$ cat config.mk
export PLATFORM = ihp-sg13g2
export DESIGN_NAME = apb_cmd_master_flat
export DESIGN_NICKNAME = d
export VERILOG_FILES = /design/src/rtl/apb_cmd_master_if.sv /design/src/rtl/apb_cmd_master.sv /design/src/flat_wrapper.sv
export SDC_FILE = /design/constraint.sdc
export NUM_CORES = 1
export LEC_CHECK = 0
export ABC_AREA = 1
export BUFFER_PORTS_ARGS = -buffer_cell sg13g2_buf_2
export CORE_ASPECT_RATIO = 1.5
export CORE_MARGIN = 25
export CORE_UTILIZATION = 50
export DETAILED_ROUTE_END_ITERATION = 10
export PLACE_DENSITY = 0.84
export REMOVE_ABC_BUFFERS = 1
export SETUP_SLACK_MARGIN = 0.4
export SLEW_MARGIN = 0
export SYNTH_ARGS = -nofsm -noshare
export SYNTH_HDL_FRONTEND = slang
export SYNTH_SLANG_ARGS = --single-unit
export TNS_END_PERCENT = 30
$ cat constraint.sdc
create_clock -name pclk -period 0.85 [get_ports pclk]
set_input_delay 0.085 -clock pclk [delete_from_list [all_inputs] [get_ports pclk]]
set_output_delay 0.085 -clock pclk [all_outputs]
set_load 0.02 [all_outputs]
$ cat src/rtl/apb_cmd_master_if.sv
// Command/response and APB requester signal bundle for apb_cmd_master.
// master modport is the block's own view; slave is the environment's view.
interface apb_cmd_master_if #(
  parameter int unsigned ADDR_WD = 12
) ();
  logic               cmd_valid;
  logic               cmd_ready;
  logic [ADDR_WD-1:0] cmd_addr;
  logic               cmd_write;
  logic [31:0]        cmd_wdata;
  logic               rsp_valid;
  logic [31:0]        rsp_rdata;
  logic               rsp_err;
  logic               psel;
  logic               penable;
  logic               pwrite;
  logic [ADDR_WD-1:0] paddr;
  logic [31:0]        pwdata;
  logic [31:0]        prdata;
  logic               pready;
  logic               pslverr;

  modport master (
    input  cmd_valid, cmd_addr, cmd_write, cmd_wdata, prdata, pready, pslverr,
    output cmd_ready, rsp_valid, rsp_rdata, rsp_err, psel, penable, pwrite, paddr, pwdata
  );

  modport slave (
    output cmd_valid, cmd_addr, cmd_write, cmd_wdata, prdata, pready, pslverr,
    input  cmd_ready, rsp_valid, rsp_rdata, rsp_err, psel, penable, pwrite, paddr, pwdata
  );
endinterface

$ cat src/rtl/apb_cmd_master.sv
// Single-outstanding command to APB requester bridge (IDLE -> SETUP -> ACCESS).
// Define APB_CMD_MASTER_TIMEOUT_EN to abort ACCESS after TIMEOUT_CYC cycles without pready.
module apb_cmd_master #(
  parameter int unsigned ADDR_WD     = 12,
  parameter int unsigned TIMEOUT_CYC = 256
) (
  input logic              pclk,
  input logic              preset_n,
  apb_cmd_master_if.master bus
);

  if (TIMEOUT_CYC < 2 || TIMEOUT_CYC > 65535) begin : g_bad_timeout
    $error("TIMEOUT_CYC must be within 2..65535");
  end

  typedef enum logic [1:0] {StIdle, StSetup, StAccess} state_e;

  state_e             state_q, state_d;
  logic [ADDR_WD-1:0] paddr_q, paddr_d;
  logic               pwrite_q, pwrite_d;
  logic [31:0]        pwdata_q, pwdata_d;
  logic               rsp_valid_q, rsp_valid_d;
  logic               rsp_err_q, rsp_err_d;
  logic [31:0]        rsp_rdata_q, rsp_rdata_d;
  logic               timeout;

`ifdef APB_CMD_MASTER_TIMEOUT_EN
  logic [15:0] cnt_q, cnt_d;

  // cnt_q equals the number of wait cycles already spent in the current ACCESS phase
  assign timeout = (cnt_q == 16'(TIMEOUT_CYC - 1));

  always_comb begin
    cnt_d = cnt_q;
    if (state_q == StSetup) begin
      cnt_d = '0;
    end else if (state_q == StAccess && !bus.pready) begin
      cnt_d = cnt_q + 16'd1;
    end
  end

  always_ff @(posedge pclk or negedge preset_n) begin
    if (!preset_n) begin
      cnt_q <= '0;
    end else begin
      cnt_q <= cnt_d;
    end
  end
`else
  assign timeout = 1'b0;
`endif

  always_comb begin
    state_d     = state_q;
    paddr_d     = paddr_q;
    pwrite_d    = pwrite_q;
    pwdata_d    = pwdata_q;
    rsp_valid_d = 1'b0;
    rsp_err_d   = rsp_err_q;
    rsp_rdata_d = rsp_rdata_q;
    unique case (state_q)
      StIdle: begin
        if (bus.cmd_valid) begin
          state_d  = StSetup;
          paddr_d  = bus.cmd_addr;
          pwrite_d = bus.cmd_write;
          pwdata_d = bus.cmd_write ? bus.cmd_wdata : 32'd0;
        end
      end
      StSetup: state_d = StAccess;
      StAccess: begin
        // A completing pready wins over a timeout in the same cycle
        if (bus.pready) begin
          state_d     = StIdle;
          rsp_valid_d = 1'b1;
          rsp_err_d   = bus.pslverr;
          rsp_rdata_d = pwrite_q ? 32'd0 : bus.prdata;
        end else if (timeout) begin
          state_d     = StIdle;
          rsp_valid_d = 1'b1;
          rsp_err_d   = 1'b1;
          rsp_rdata_d = 32'd0;
        end
      end
      default: state_d = StIdle;
    endcase
  end

  always_ff @(posedge pclk or negedge preset_n) begin
    if (!preset_n) begin
      state_q     <= StIdle;
      paddr_q     <= '0;
      pwrite_q    <= 1'b0;
      pwdata_q    <= '0;
      rsp_valid_q <= 1'b0;
      rsp_err_q   <= 1'b0;
      rsp_rdata_q <= '0;
    end else begin
      state_q     <= state_d;
      paddr_q     <= paddr_d;
      pwrite_q    <= pwrite_d;
      pwdata_q    <= pwdata_d;
      rsp_valid_q <= rsp_valid_d;
      rsp_err_q   <= rsp_err_d;
      rsp_rdata_q <= rsp_rdata_d;
    end
  end

  assign bus.cmd_ready = (state_q == StIdle);
  assign bus.psel      = (state_q != StIdle);
  assign bus.penable   = (state_q == StAccess);
  assign bus.paddr     = paddr_q;
  assign bus.pwrite    = pwrite_q;
  assign bus.pwdata    = pwdata_q;
  assign bus.rsp_valid = rsp_valid_q;
  assign bus.rsp_err   = rsp_err_q;
  assign bus.rsp_rdata = rsp_rdata_q;

endmodule

$ cat src/flat_wrapper.sv
// flat-port wrapper written by rule: the top's interface ports become plain ports
module apb_cmd_master_flat 
#(
  parameter int unsigned ADDR_WD     = 12,
  parameter int unsigned TIMEOUT_CYC = 256
)
  (pclk, preset_n, bus_cmd_valid, bus_cmd_addr, bus_cmd_write, bus_cmd_wdata, bus_prdata, bus_pready, bus_pslverr, bus_cmd_ready, bus_rsp_valid, bus_rsp_rdata, bus_rsp_err, bus_psel, bus_penable, bus_pwrite, bus_paddr, bus_pwdata);
  apb_cmd_master_if #(.ADDR_WD(ADDR_WD)) bus_i ();
  input logic pclk;
  input logic preset_n;
  input wire logic [$bits(bus_i.cmd_valid)-1:0] bus_cmd_valid;
  input wire logic [$bits(bus_i.cmd_addr)-1:0] bus_cmd_addr;
  input wire logic [$bits(bus_i.cmd_write)-1:0] bus_cmd_write;
  input wire logic [$bits(bus_i.cmd_wdata)-1:0] bus_cmd_wdata;
  input wire logic [$bits(bus_i.prdata)-1:0] bus_prdata;
  input wire logic [$bits(bus_i.pready)-1:0] bus_pready;
  input wire logic [$bits(bus_i.pslverr)-1:0] bus_pslverr;
  output wire logic [$bits(bus_i.cmd_ready)-1:0] bus_cmd_ready;
  output wire logic [$bits(bus_i.rsp_valid)-1:0] bus_rsp_valid;
  output wire logic [$bits(bus_i.rsp_rdata)-1:0] bus_rsp_rdata;
  output wire logic [$bits(bus_i.rsp_err)-1:0] bus_rsp_err;
  output wire logic [$bits(bus_i.psel)-1:0] bus_psel;
  output wire logic [$bits(bus_i.penable)-1:0] bus_penable;
  output wire logic [$bits(bus_i.pwrite)-1:0] bus_pwrite;
  output wire logic [$bits(bus_i.paddr)-1:0] bus_paddr;
  output wire logic [$bits(bus_i.pwdata)-1:0] bus_pwdata;
  assign bus_i.cmd_valid = bus_cmd_valid;
  assign bus_i.cmd_addr = bus_cmd_addr;
  assign bus_i.cmd_write = bus_cmd_write;
  assign bus_i.cmd_wdata = bus_cmd_wdata;
  assign bus_i.prdata = bus_prdata;
  assign bus_i.pready = bus_pready;
  assign bus_i.pslverr = bus_pslverr;
  assign bus_cmd_ready = bus_i.cmd_ready;
  assign bus_rsp_valid = bus_i.rsp_valid;
  assign bus_rsp_rdata = bus_i.rsp_rdata;
  assign bus_rsp_err = bus_i.rsp_err;
  assign bus_psel = bus_i.psel;
  assign bus_penable = bus_i.penable;
  assign bus_pwrite = bus_i.pwrite;
  assign bus_paddr = bus_i.paddr;
  assign bus_pwdata = bus_i.pwdata;
  apb_cmd_master #(.ADDR_WD(ADDR_WD), .TIMEOUT_CYC(TIMEOUT_CYC)) u_core (.pclk(pclk), .preset_n(preset_n), .bus(bus_i));
endmodule
==> flow_metrics.py, run 1 <==
metrics = {
    "status": {
        "status": "complete, but fails checks",
        "violations": "hold timing, fanout limit, setup timing",
    },
    "placed_design": {
        "dp_slack_ps": -17.5,
        "io_buffers": 163,
        "place_area_mm2": 0.00871,
        "place_congestion": 0.603,
        "dp_hpwl_um": 13900,
    },
    "drt": {
        "post_drt_wl_per_cell_um": 41.9,
        "drt_iter0_markers": 603,
        "postRouteAntennaNets": 0,
        "dr_wl_metal4_um": 3180,
        "drcViolationCount": 0,
        "dr.pass1.iters": 4,
        "vias": 4374,
        "routed_wl_um": 28300,
        "wl_metal3_um": 10900,
        "wl_metal2_um": 14100,
        "via_per_inst": 6.47,
    },
    "global_route": {
        "grt_pass1_wl_um": 35400,
        "grt_usage": 0.120,
        "antenna_found_initial": 0,
        "grt_max_degree": 17,
        "overflow": 0,
        "grt_pass1_vias": 4017,
    },
    "critical_path": {
        "path_class": "reg2reg",
        "start_kind": "flip-flop",
        "cp.arrival_ps": 1190,
        "reg2reg_depth": 7,
        "cp.required_ps": 1020,
        "worstPathMaxFanout": 8,
        "crit_path_end_kind": "flip-flop",
    },
    "cells_and_area": {
        "layout_commonest_cell": "nand2_2",
        "stdcell_area_mm2": 0.0117,
        "num_antenna_cells": 0,
        "layout_common_cells": "144 x nand2_2, 140 x buf_2, 79 x nand2_1, 53 x buf_8, 52 x dfrbpq_1",
        "nets": 745,
        "fin_util": 0.879,
        "syn2layout_area_growth_pct": 70.1,
        "final_layout_size_suffix_gt1_frac": 0.651,
    },
    "min_path": {
        "min_path_cells": 3,
        "min_path_type": "in2reg",
    },
    "sta": {
        "setup_viol": 80,
        "rsz0062_at_grt": "yes",
        "tightest_slew_ps": 237,
        "drv_fanout": 1,
        "whs_ps": -19.5,
        "slew_headroom": 0.905,
        "fmax_ghz": 0.980,
        "period_needed_ps": 1020,
        "clock_skew_ps": 8.17,
        "hold_viol_final": 4,
        "finalCritPeriodShare": 1.20,
        "slew_violations": 0,
        "layout_setup_ws_ps": -170,
    },
    "synthesis": {
        "synthMuxAreaShare": 0,
        "synth_cells": 417,
        "ys_types": 15,
        "ys_seq_area_frac": 0.578,
        "synthXorXnorAreaFrac": 0,
        "ys_ff_latch": 81,
        "synthSimpleGateAreaFrac": 0.368,
        "syn_area_mm2": 0.00687,
        "synth_comb_area_leader": "simple AND/OR/NAND/NOR gates",
        "synth_compound_area_frac": 0.00132,
        "synth.avg_cell_area_um2": 16.5,
        "synth_warnings": 1,
    },
    "floorplan": {
        "core.rowCount": 37,
        "dieArea_mm2": 0.0282,
        "core_area_mm2": 0.0133,
        "tap_cells": 0,
        "pin_count": 164,
        "initial_utilization": 0.517,
        "die_width_um": 146,
        "die_h_um": 194,
    },
    "power_and_ir_drop": {
        "power_density_mw_per_mm2": 1880,
        "ir_drop_uv": 19700,
        "power_leakage_nw": 272,
    },
    "clock_network": {
        "clk_path_buf_depth": 2,
        "cts_tree": "built",
        "clk_pin_slew_ps": 30,
        "cts_buffers": 17,
        "cts_hold_buffers": 8,
        "h-tree-depth": 4,
        "clock_sinks": 81,
        "clockRootBuffer": "buf_8",
        "clkLatencyLatePin_ps": 300,
    },
    "run": {
        "drv_cap": 0,
    },
}
-- path summary, 6_finish.rpt --
check | slack, ps | start | end
max reg2reg | -170 | u_core.state_q[1] | u_core.bus.rsp_rdata[7]
max in group asynchronous | 410 | preset_n | u_core.bus.pwdata[27]
min reg2reg | 280 | u_core.bus.pwdata[10] | u_core.bus.pwdata[10]
min in group asynchronous | 40 | preset_n | u_core.bus.rsp_rdata[29]
max | -170 | u_core.state_q[1] | u_core.bus.rsp_rdata[7]
min | -20 | bus_cmd_addr[9] | u_core.bus.paddr[9]
-- layout make-up --
type | count | area (um^2)
Timing Repair Buffer | 253 | 3730
Inverter | 4 | 39.9
Clock buffer | 17 | 749
Fill cell | 310 | 1610
Clock inverter | 15 | 81.6
Sequential cell | 81 | 4020
Multi-Input combinational cell | 306 | 3060
-- what timing repair did --
| item | CTS | global route |
|---|---|---|
| setup buffers | 11 | 7 |
| pin swaps | 43 | 15 |
| endpoints found under the setup margin | 171 | 175 |
| endpoints found under the hold margin | 14 | 5 |
| gates resized for setup | 197 | 91 |
-- registers in the layout, summed over array words and instances, names as in the netlist --
name	count
u_core.bus.rsp_valid	1
u_core.bus.paddr	12
u_core.state_q	2
u_core.bus.pwdata	32
u_core.bus.pwrite	1
u_core.bus.rsp_rdata	32
u_core.bus.rsp_err	1
-- Yosys cell counts (all sizes together) --
cell	instances	area [um^2]
nand3	14	127
nand2	223	1620
nor3	1	16.3
o21ai	1	9.07
nor2	1	10.9
nand2b	33	457
buf	26	339
dfrbpq	81	3970
inv	4	23.6
nor2b	33	299
-- metal layers --
layer | vias up | global-route usage | share of wire
Metal1 | 1836 | - | -
Metal2 | 2153 | 0.333 | 0.50
Metal3 | 373 | 0.162 | 0.39
Metal4 | 12 | 0.00995 | 0.11
Metal5 | - | 0 | 0.0022
-- per-stage QoR --
stage | cells | setup TNS, ps | hold slack [ps] | total power [mW]
after detailed placement | 618 | -128 | 249 | 13.2
after global routing | 676 | -10110 | -24.5 | 22.5
after floorplan | 391 | -38780 | 166 | 10.5
final | 676 | -6150 | -19.5 | 21.9
after global placement | 616 | 0 | 254 | 13.0
after CTS | 669 | -1260 | -55.6 | 20.2
-- critical path, stage by stage, from the launching register on --
cell	delay, ps
dfrbpq_2	220
buf_2	100
nand3_1	120
buf_8	150
buf_2	110
buf_16	80
nand2_2	30
nand2_1	70
-- kinds of logic (layout without fill, tap and decap cells) --
kind of cell	count (synthesis)	after routing
DFF	81	81
and+or+nand+nor	305	305
buffers and inverters	30	289
AOI/OAI and AO/OA	1	1
-- report_power, final --
group | total (mW) | switching [mW] | internal [mW]
clock network | 4.35 | 1.48 | 2.87
logic | 8.77 | 4.28 | 4.49
registers | 8.79 | 1.12 | 7.67
(Power assumes the default switching activity.)
==> run 2, diff against run 1 <==
--- a/config.mk
+++ b/config.mk
@@ -11,7 +11,7 @@
 export CORE_MARGIN = 25
 export CORE_UTILIZATION = 50
 export DETAILED_ROUTE_END_ITERATION = 10
-export PLACE_DENSITY = 0.84
+export PLACE_DENSITY = 0.83
 export REMOVE_ABC_BUFFERS = 1
 export SETUP_SLACK_MARGIN = 0.4
 export SLEW_MARGIN = 0
==> run 2 against run 1 <==
Compared with the run above:
- the run still ends with hold timing, fanout limit, setup timing unresolved
- die area unchanged
- design area increased by 4.9%
- non-clock buffer count increased by 2
- routed wire length increased by 1.1%
- combinational power increased by 14%
- via count decreased by 0.34%
- worst hold slack got worse by 3.5 ps
- total power increased by 6.7%
- sequential share of layout area decreased by 0.91 points
- critical path depth increased by 1
- utilization increased by 4.3 points
==> flow_metrics.py, run 2 (synthesized netlist as in run 1, its figures left out) <==
metrics = {
    "sta": {
        "fmax_ghz": 0.956,
        "period_needed_ps": 1050,
        "layout_setup_ws_ps": -196,
        "slew_violations": 0,
        "clock_skew_ps": 2.56,
        "slew_headroom": 0.894,
        "finalCritPeriodShare": 1.23,
        "tightest_slew_ps": 265,
        "setup_viol": 67,
        "finalSetupTns_ps": -4870,
        "drv_fanout": 1,
        "hold_viol_final": 5,
        "rsz0062_at_grt": "yes",
        "whs_ps": -23.1,
    },
    "drt": {
        "dr_wl_metal4_um": 2370,
        "drt_iter0_markers": 321,
        "dr.pass1.iters": 5,
        "postRouteAntennaNets": 0,
        "wl_metal3_um": 11200,
        "wl_metal2_um": 15100,
        "drcViolationCount": 0,
        "post_drt_wl_per_cell_um": 42.3,
        "via_per_inst": 6.43,
        "top_layer": "Metal5",
        "vias": 4359,
        "routed_wl_um": 28700,
    },
    "cells_and_area": {
        "num_antenna_cells": 0,
        "layout_common_cells": "123 x nand2_2, 101 x buf_2, 100 x nand2_1, 98 x buf_8, 75 x dfrbpq_2",
        "final_layout_size_suffix_gt1_frac": 0.689,
        "layout_commonest_cell": "nand2_2",
        "syn2layout_area_growth_pct": 78.3,
        "nets": 747,
        "final_cells": 678,
    },
    "min_path": {
        "min_path_type": "in2reg",
    },
    "floorplan": {
        "pin_count": 164,
        "die_width_um": 146,
        "dieArea_mm2": 0.0282,
        "initial_utilization": 0.517,
        "die_h_um": 194,
        "tap_cells": 0,
        "core.rowCount": 37,
        "core_area_mm2": 0.0133,
    },
    "clock_network": {
        "clk_pin_slew_ps": 30,
        "cts_buffers": 17,
        "clk_path_buf_depth": 2,
        "clkLatencyLatePin_ps": 300,
        "h-tree-depth": 4,
        "cts_tree": "built",
        "clockRootBuffer": "buf_8",
        "cts_hold_buffers": 5,
        "clock_sinks": 81,
    },
    "critical_path": {
        "worstPathMaxFanout": 4,
        "cp.required_ps": 1000,
        "cp.arrival_ps": 1190,
        "start_kind": "flip-flop",
        "path_class": "reg2reg",
        "crit_path_end_kind": "flip-flop",
    },
    "power_and_ir_drop": {
        "ir_drop_uv": 27600,
        "total_power_mw": 23.4,
        "power_leakage_nw": 259,
        "power_density_mw_per_mm2": 1910,
    },
    "status": {
        "status": "complete, but fails checks",
        "violations": "hold timing, fanout limit, setup timing",
    },
    "global_route": {
        "grt_pass1_vias": 4154,
        "grt_usage": 0.120,
        "grt_max_degree": 17,
        "overflow": 0,
        "grt_pass1_wl_um": 35500,
        "antenna_found_initial": 0,
    },
    "run": {
        "drv_cap": 0,
    },
    "placed_design": {
        "io_buffers": 163,
        "place_congestion": 0.601,
        "dp.cells": 614,
        "dp_hpwl_um": 13900,
    },
}
[run 2: cell count changes in the layout (fill, tap and decap cells not counted), sizes merged]
| cell | before | now |
|---|---|---|
| buf | 262 | 267 |
| dlygate4sd3 | 8 | 5 |
[run 2: metrics by stage]
stage               area [um^2]   util  setup slack (ps)
detailed placement         8640  0.650             -42.9
global placement           8640  0.650              20.1
floorplan                  6530      -              -570
CTS                       11800  0.886             -50.5
finish                    12300  0.922              -196
global route              12300  0.922              -233
[run 2: critical path, stage by stage (launching register included)]
cell and delay, ps:
dfrbpq_2 200, buf_1 80, buf_1 80, buf_1 70, buf_1 80, buf_1 80, buf_1 80, nand2b_1 130
o21ai_1 100
[run 2: cell type report]
class	count	area [um^2]
clock inverters	15	81.6
flip-flops and latches	81	4100
fillers	272	1040
multi-input cells	306	2990
clock buffers	17	749
inverters	4	39.9
repair buffers	255	4290
[run 2: final timing paths]
path / slack, ps / startpoint / end / cells past startpoint
worst max-delay path: -200 / u_core.state_q[1] / u_core.state_q[1] / 8
worst min-delay path: -20 / bus_cmd_addr[8] / u_core.bus.paddr[8] / 3
worst max register to register: -200 / u_core.state_q[1] / u_core.state_q[1] / 8
worst min register to register: 300 / u_core.bus.rsp_rdata[26] / u_core.bus.rsp_rdata[26] / 2
max in group asynchronous: 460 / preset_n / u_core.bus.paddr[7] / 3
min in group asynchronous: 120 / preset_n / u_core.bus.rsp_valid / 2
[run 2: where the power goes]
part	total, mW	switching (mW)	internal (mW)
Clock	4.29	1.42	2.87
Combinational	9.96	4.28	5.68
Sequential	9.14	1.29	7.85
Total	23.4	6.99	16.4
[run 2: metal layers]
layer   track usage  vias to the layer above
Metal5            0                        -
Metal4      0.00813                        7
Metal3        0.168                      289
Metal2        0.325                     2224
Metal1            -                     1839
[run 2: what timing repair did]
item / CTS / global route
setup buffers: 20 / 7
resized for setup: 272 / 89
setup endpoints to repair: 163 / 163
endpoints found under the hold margin: 14 / 9
pin swaps: 39 / 17
==> run 3, diff against run 2 <==
==> constraint.sdc (replaced) <==
create_clock -name pclk -period 1 [get_ports pclk]
set_input_delay 0.1 -clock pclk [delete_from_list [all_inputs] [get_ports pclk]]
set_output_delay 0.1 -clock pclk [all_outputs]
set_load 0.02 [all_outputs]
==> run 3 against run 2 <==
Compared with the run above:
- the run ends with fanout limit unresolved
- register-to-register slack better by 280 ps
- via count is 18% lower
- sequential share of layout area is 5.9 points higher
- largest power group is now registers
- highest routed layer is now Metal4
==> flow_metrics.py, run 3 (synthesized netlist as in run 1, its figures left out) <==
metrics = {
    "status": {
        "status": "complete, but fails checks",
        "violations": "fanout limit",
    },
    "min_path": {
        "min_path_type": "in2async",
    },
    "power_and_ir_drop": {
        "pwr-share-comb": 0.323,
        "p_switching_mw": 4.41,
        "seqPwrFrac": 0.448,
        "swShare": 0.284,
        "power_leakage_nw": 299,
        "power_density_mw_per_mm2": 1540,
        "clock_power_share": 0.228,
        "intPower_mw": 11.1,
        "ir_drop_uv": 11600,
        "total_power_mw": 15.5,
    },
    "cells_and_area": {
        "syn2layout_area_growth_pct": 46.7,
        "fillers": 536,
        "final_cells": 676,
        "nets": 745,
        "final_layout_size_suffix_gt1_frac": 0.385,
        "fin_util": 0.758,
        "layout_commonest_cell": "nand2_1",
        "layout_common_cells": "218 x nand2_1, 174 x buf_2, 78 x dfrbpq_1, 39 x buf_1, 31 x nor2b_1",
        "stdcell_area_mm2": 0.0101,
        "num_antenna_cells": 0,
    },
    "drt": {
        "dr.pass1.iters": 4,
        "routed_wl_um": 19200,
        "postRouteAntennaNets": 0,
        "post_drt_wl_per_cell_um": 28.3,
        "via_per_inst": 5.32,
        "vias": 3593,
        "drt_iter0_markers": 180,
        "drcViolationCount": 0,
    },
    "floorplan": {
        "core.rowCount": 37,
        "core_area_mm2": 0.0133,
        "die_h_um": 194,
        "pin_count": 164,
        "initial_utilization": 0.517,
        "tap_cells": 0,
        "die_width_um": 146,
        "dieArea_mm2": 0.0282,
    },
    "global_route": {
        "grt_usage": 0.0880,
        "grt_max_degree": 17,
        "overflow": 0,
        "grt_pass1_vias": 3682,
        "antenna_found_initial": 0,
        "grt_pass1_wl_um": 26800,
    },
    "clock_network": {
        "clock_sinks": 81,
        "clk_pin_slew_ps": 30,
        "cts_buffers": 17,
        "clk_path_buf_depth": 2,
        "h-tree-depth": 4,
        "clkLatencyLatePin_ps": 300,
        "cts_tree": "built",
        "clockRootBuffer": "buf_8",
    },
    "sta": {
        "hold_viol_final": 0,
        "slew_violations": 0,
        "finalSetupTns_ps": 0,
        "setup_viol": 0,
        "rsz0062_at_grt": "yes",
        "finalCritPeriodShare": 0.940,
        "period_needed_ps": 940,
        "tightest_slew_ps": 218,
        "layout_setup_ws_ps": 59.6,
        "whs_ps": 16.3,
        "clock_skew_ps": 4.54,
        "drv_fanout": 1,
        "fmax_ghz": 1.06,
        "slew_headroom": 0.913,
    },
    "critical_path": {
        "r2r-start": "u_core.state_q[1]",
        "ff2ff_setup_slack_ps": 80,
        "cp.required_ps": 900,
        "path_cells": "inv_1, nand2_2, buf_2, inv_1, buf_8",
        "max_stage_delay_ps": 200,
        "reg2reg_depth": 7,
        "startpoint": "u_core.state_q[0]",
        "crit_path_end_kind": "output pin",
        "worst_path_most_repeated_cell": "inv_1",
        "worstPathMaxFanout": 4,
        "start_kind": "flip-flop",
        "cp_slowest_cell": "dfrbpq_2",
        "path_class": "reg2out",
        "rr_endpoint": "u_core.bus.pwdata[27]",
        "cp.arrival_ps": 840,
    },
    "placed_design": {
        "dp_slack_ps": 37.7,
        "dp.cells": 611,
        "place_area_mm2": 0.00849,
        "dp_hpwl_um": 13600,
        "io_buffers": 163,
        "place_congestion": 0.597,
    },
    "run": {
        "drv_cap": 0,
    },
}
-- run 3: power groups by stage --
stage | Combinational (mW) | Sequential, mW | Clock (mW)
2_1_floorplan | 1.21 | 7.71 | 0
3_3_place_gp | 3.97 | 6.92 | 0
3_5_place_dp | 4.07 | 6.96 | 0
4_1_cts | 4.63 | 6.94 | 3.54
5_1_grt | 5.37 | 7.05 | 3.69
6_report | 5.02 | 6.96 | 3.54
-- run 3: area by class of cell --
class                           instances  area, um^2  share of cell area
Clock inverter                         15        81.6             0.00810
Clock buffer                           17         749              0.0744
Multi-Input combinational cell        306        2560               0.254
Inverter                                4        29.0             0.00288
Timing Repair Buffer                  253        2680               0.266
Sequential cell                        81        3970               0.394
-- run 3: what timing repair did --
action                                  CTS  global route
setup buffers                            10             9
pin swaps                                 1             4
endpoints found under the setup margin  163           163
hold buffers                             14             0
hold endpoints to repair                 14             0
resized for setup                        33            31
-- run 3: how the worst max path moves through the flow --
stage                               endpoint  cells past startpoint
floorplan                  u_core.state_q[0]                      1
global placement    u_core.bus.rsp_rdata[11]                      7
detailed placement  u_core.bus.rsp_rdata[20]                      7
CTS                            bus_cmd_ready                      4
global route                     bus_penable                      5
finish                           bus_penable                      5
-- run 3: critical path: cells and delay by family (launching register included) --
family / cells / cell delay, ps
and+or+nand+nor: 1 / 60
buffers and inverters: 4 / 290
DFF: 1 / 200
-- run 3: layer usage --
layer   wire length, um  part of all wire  global-route usage  vias up
Metal1                -                 -                   -     1837
Metal2            10400              0.54               0.228     1675
Metal3             8250              0.43               0.134       81
Metal4              490             0.026             0.00216        0
Metal5                0                 0                   0        -
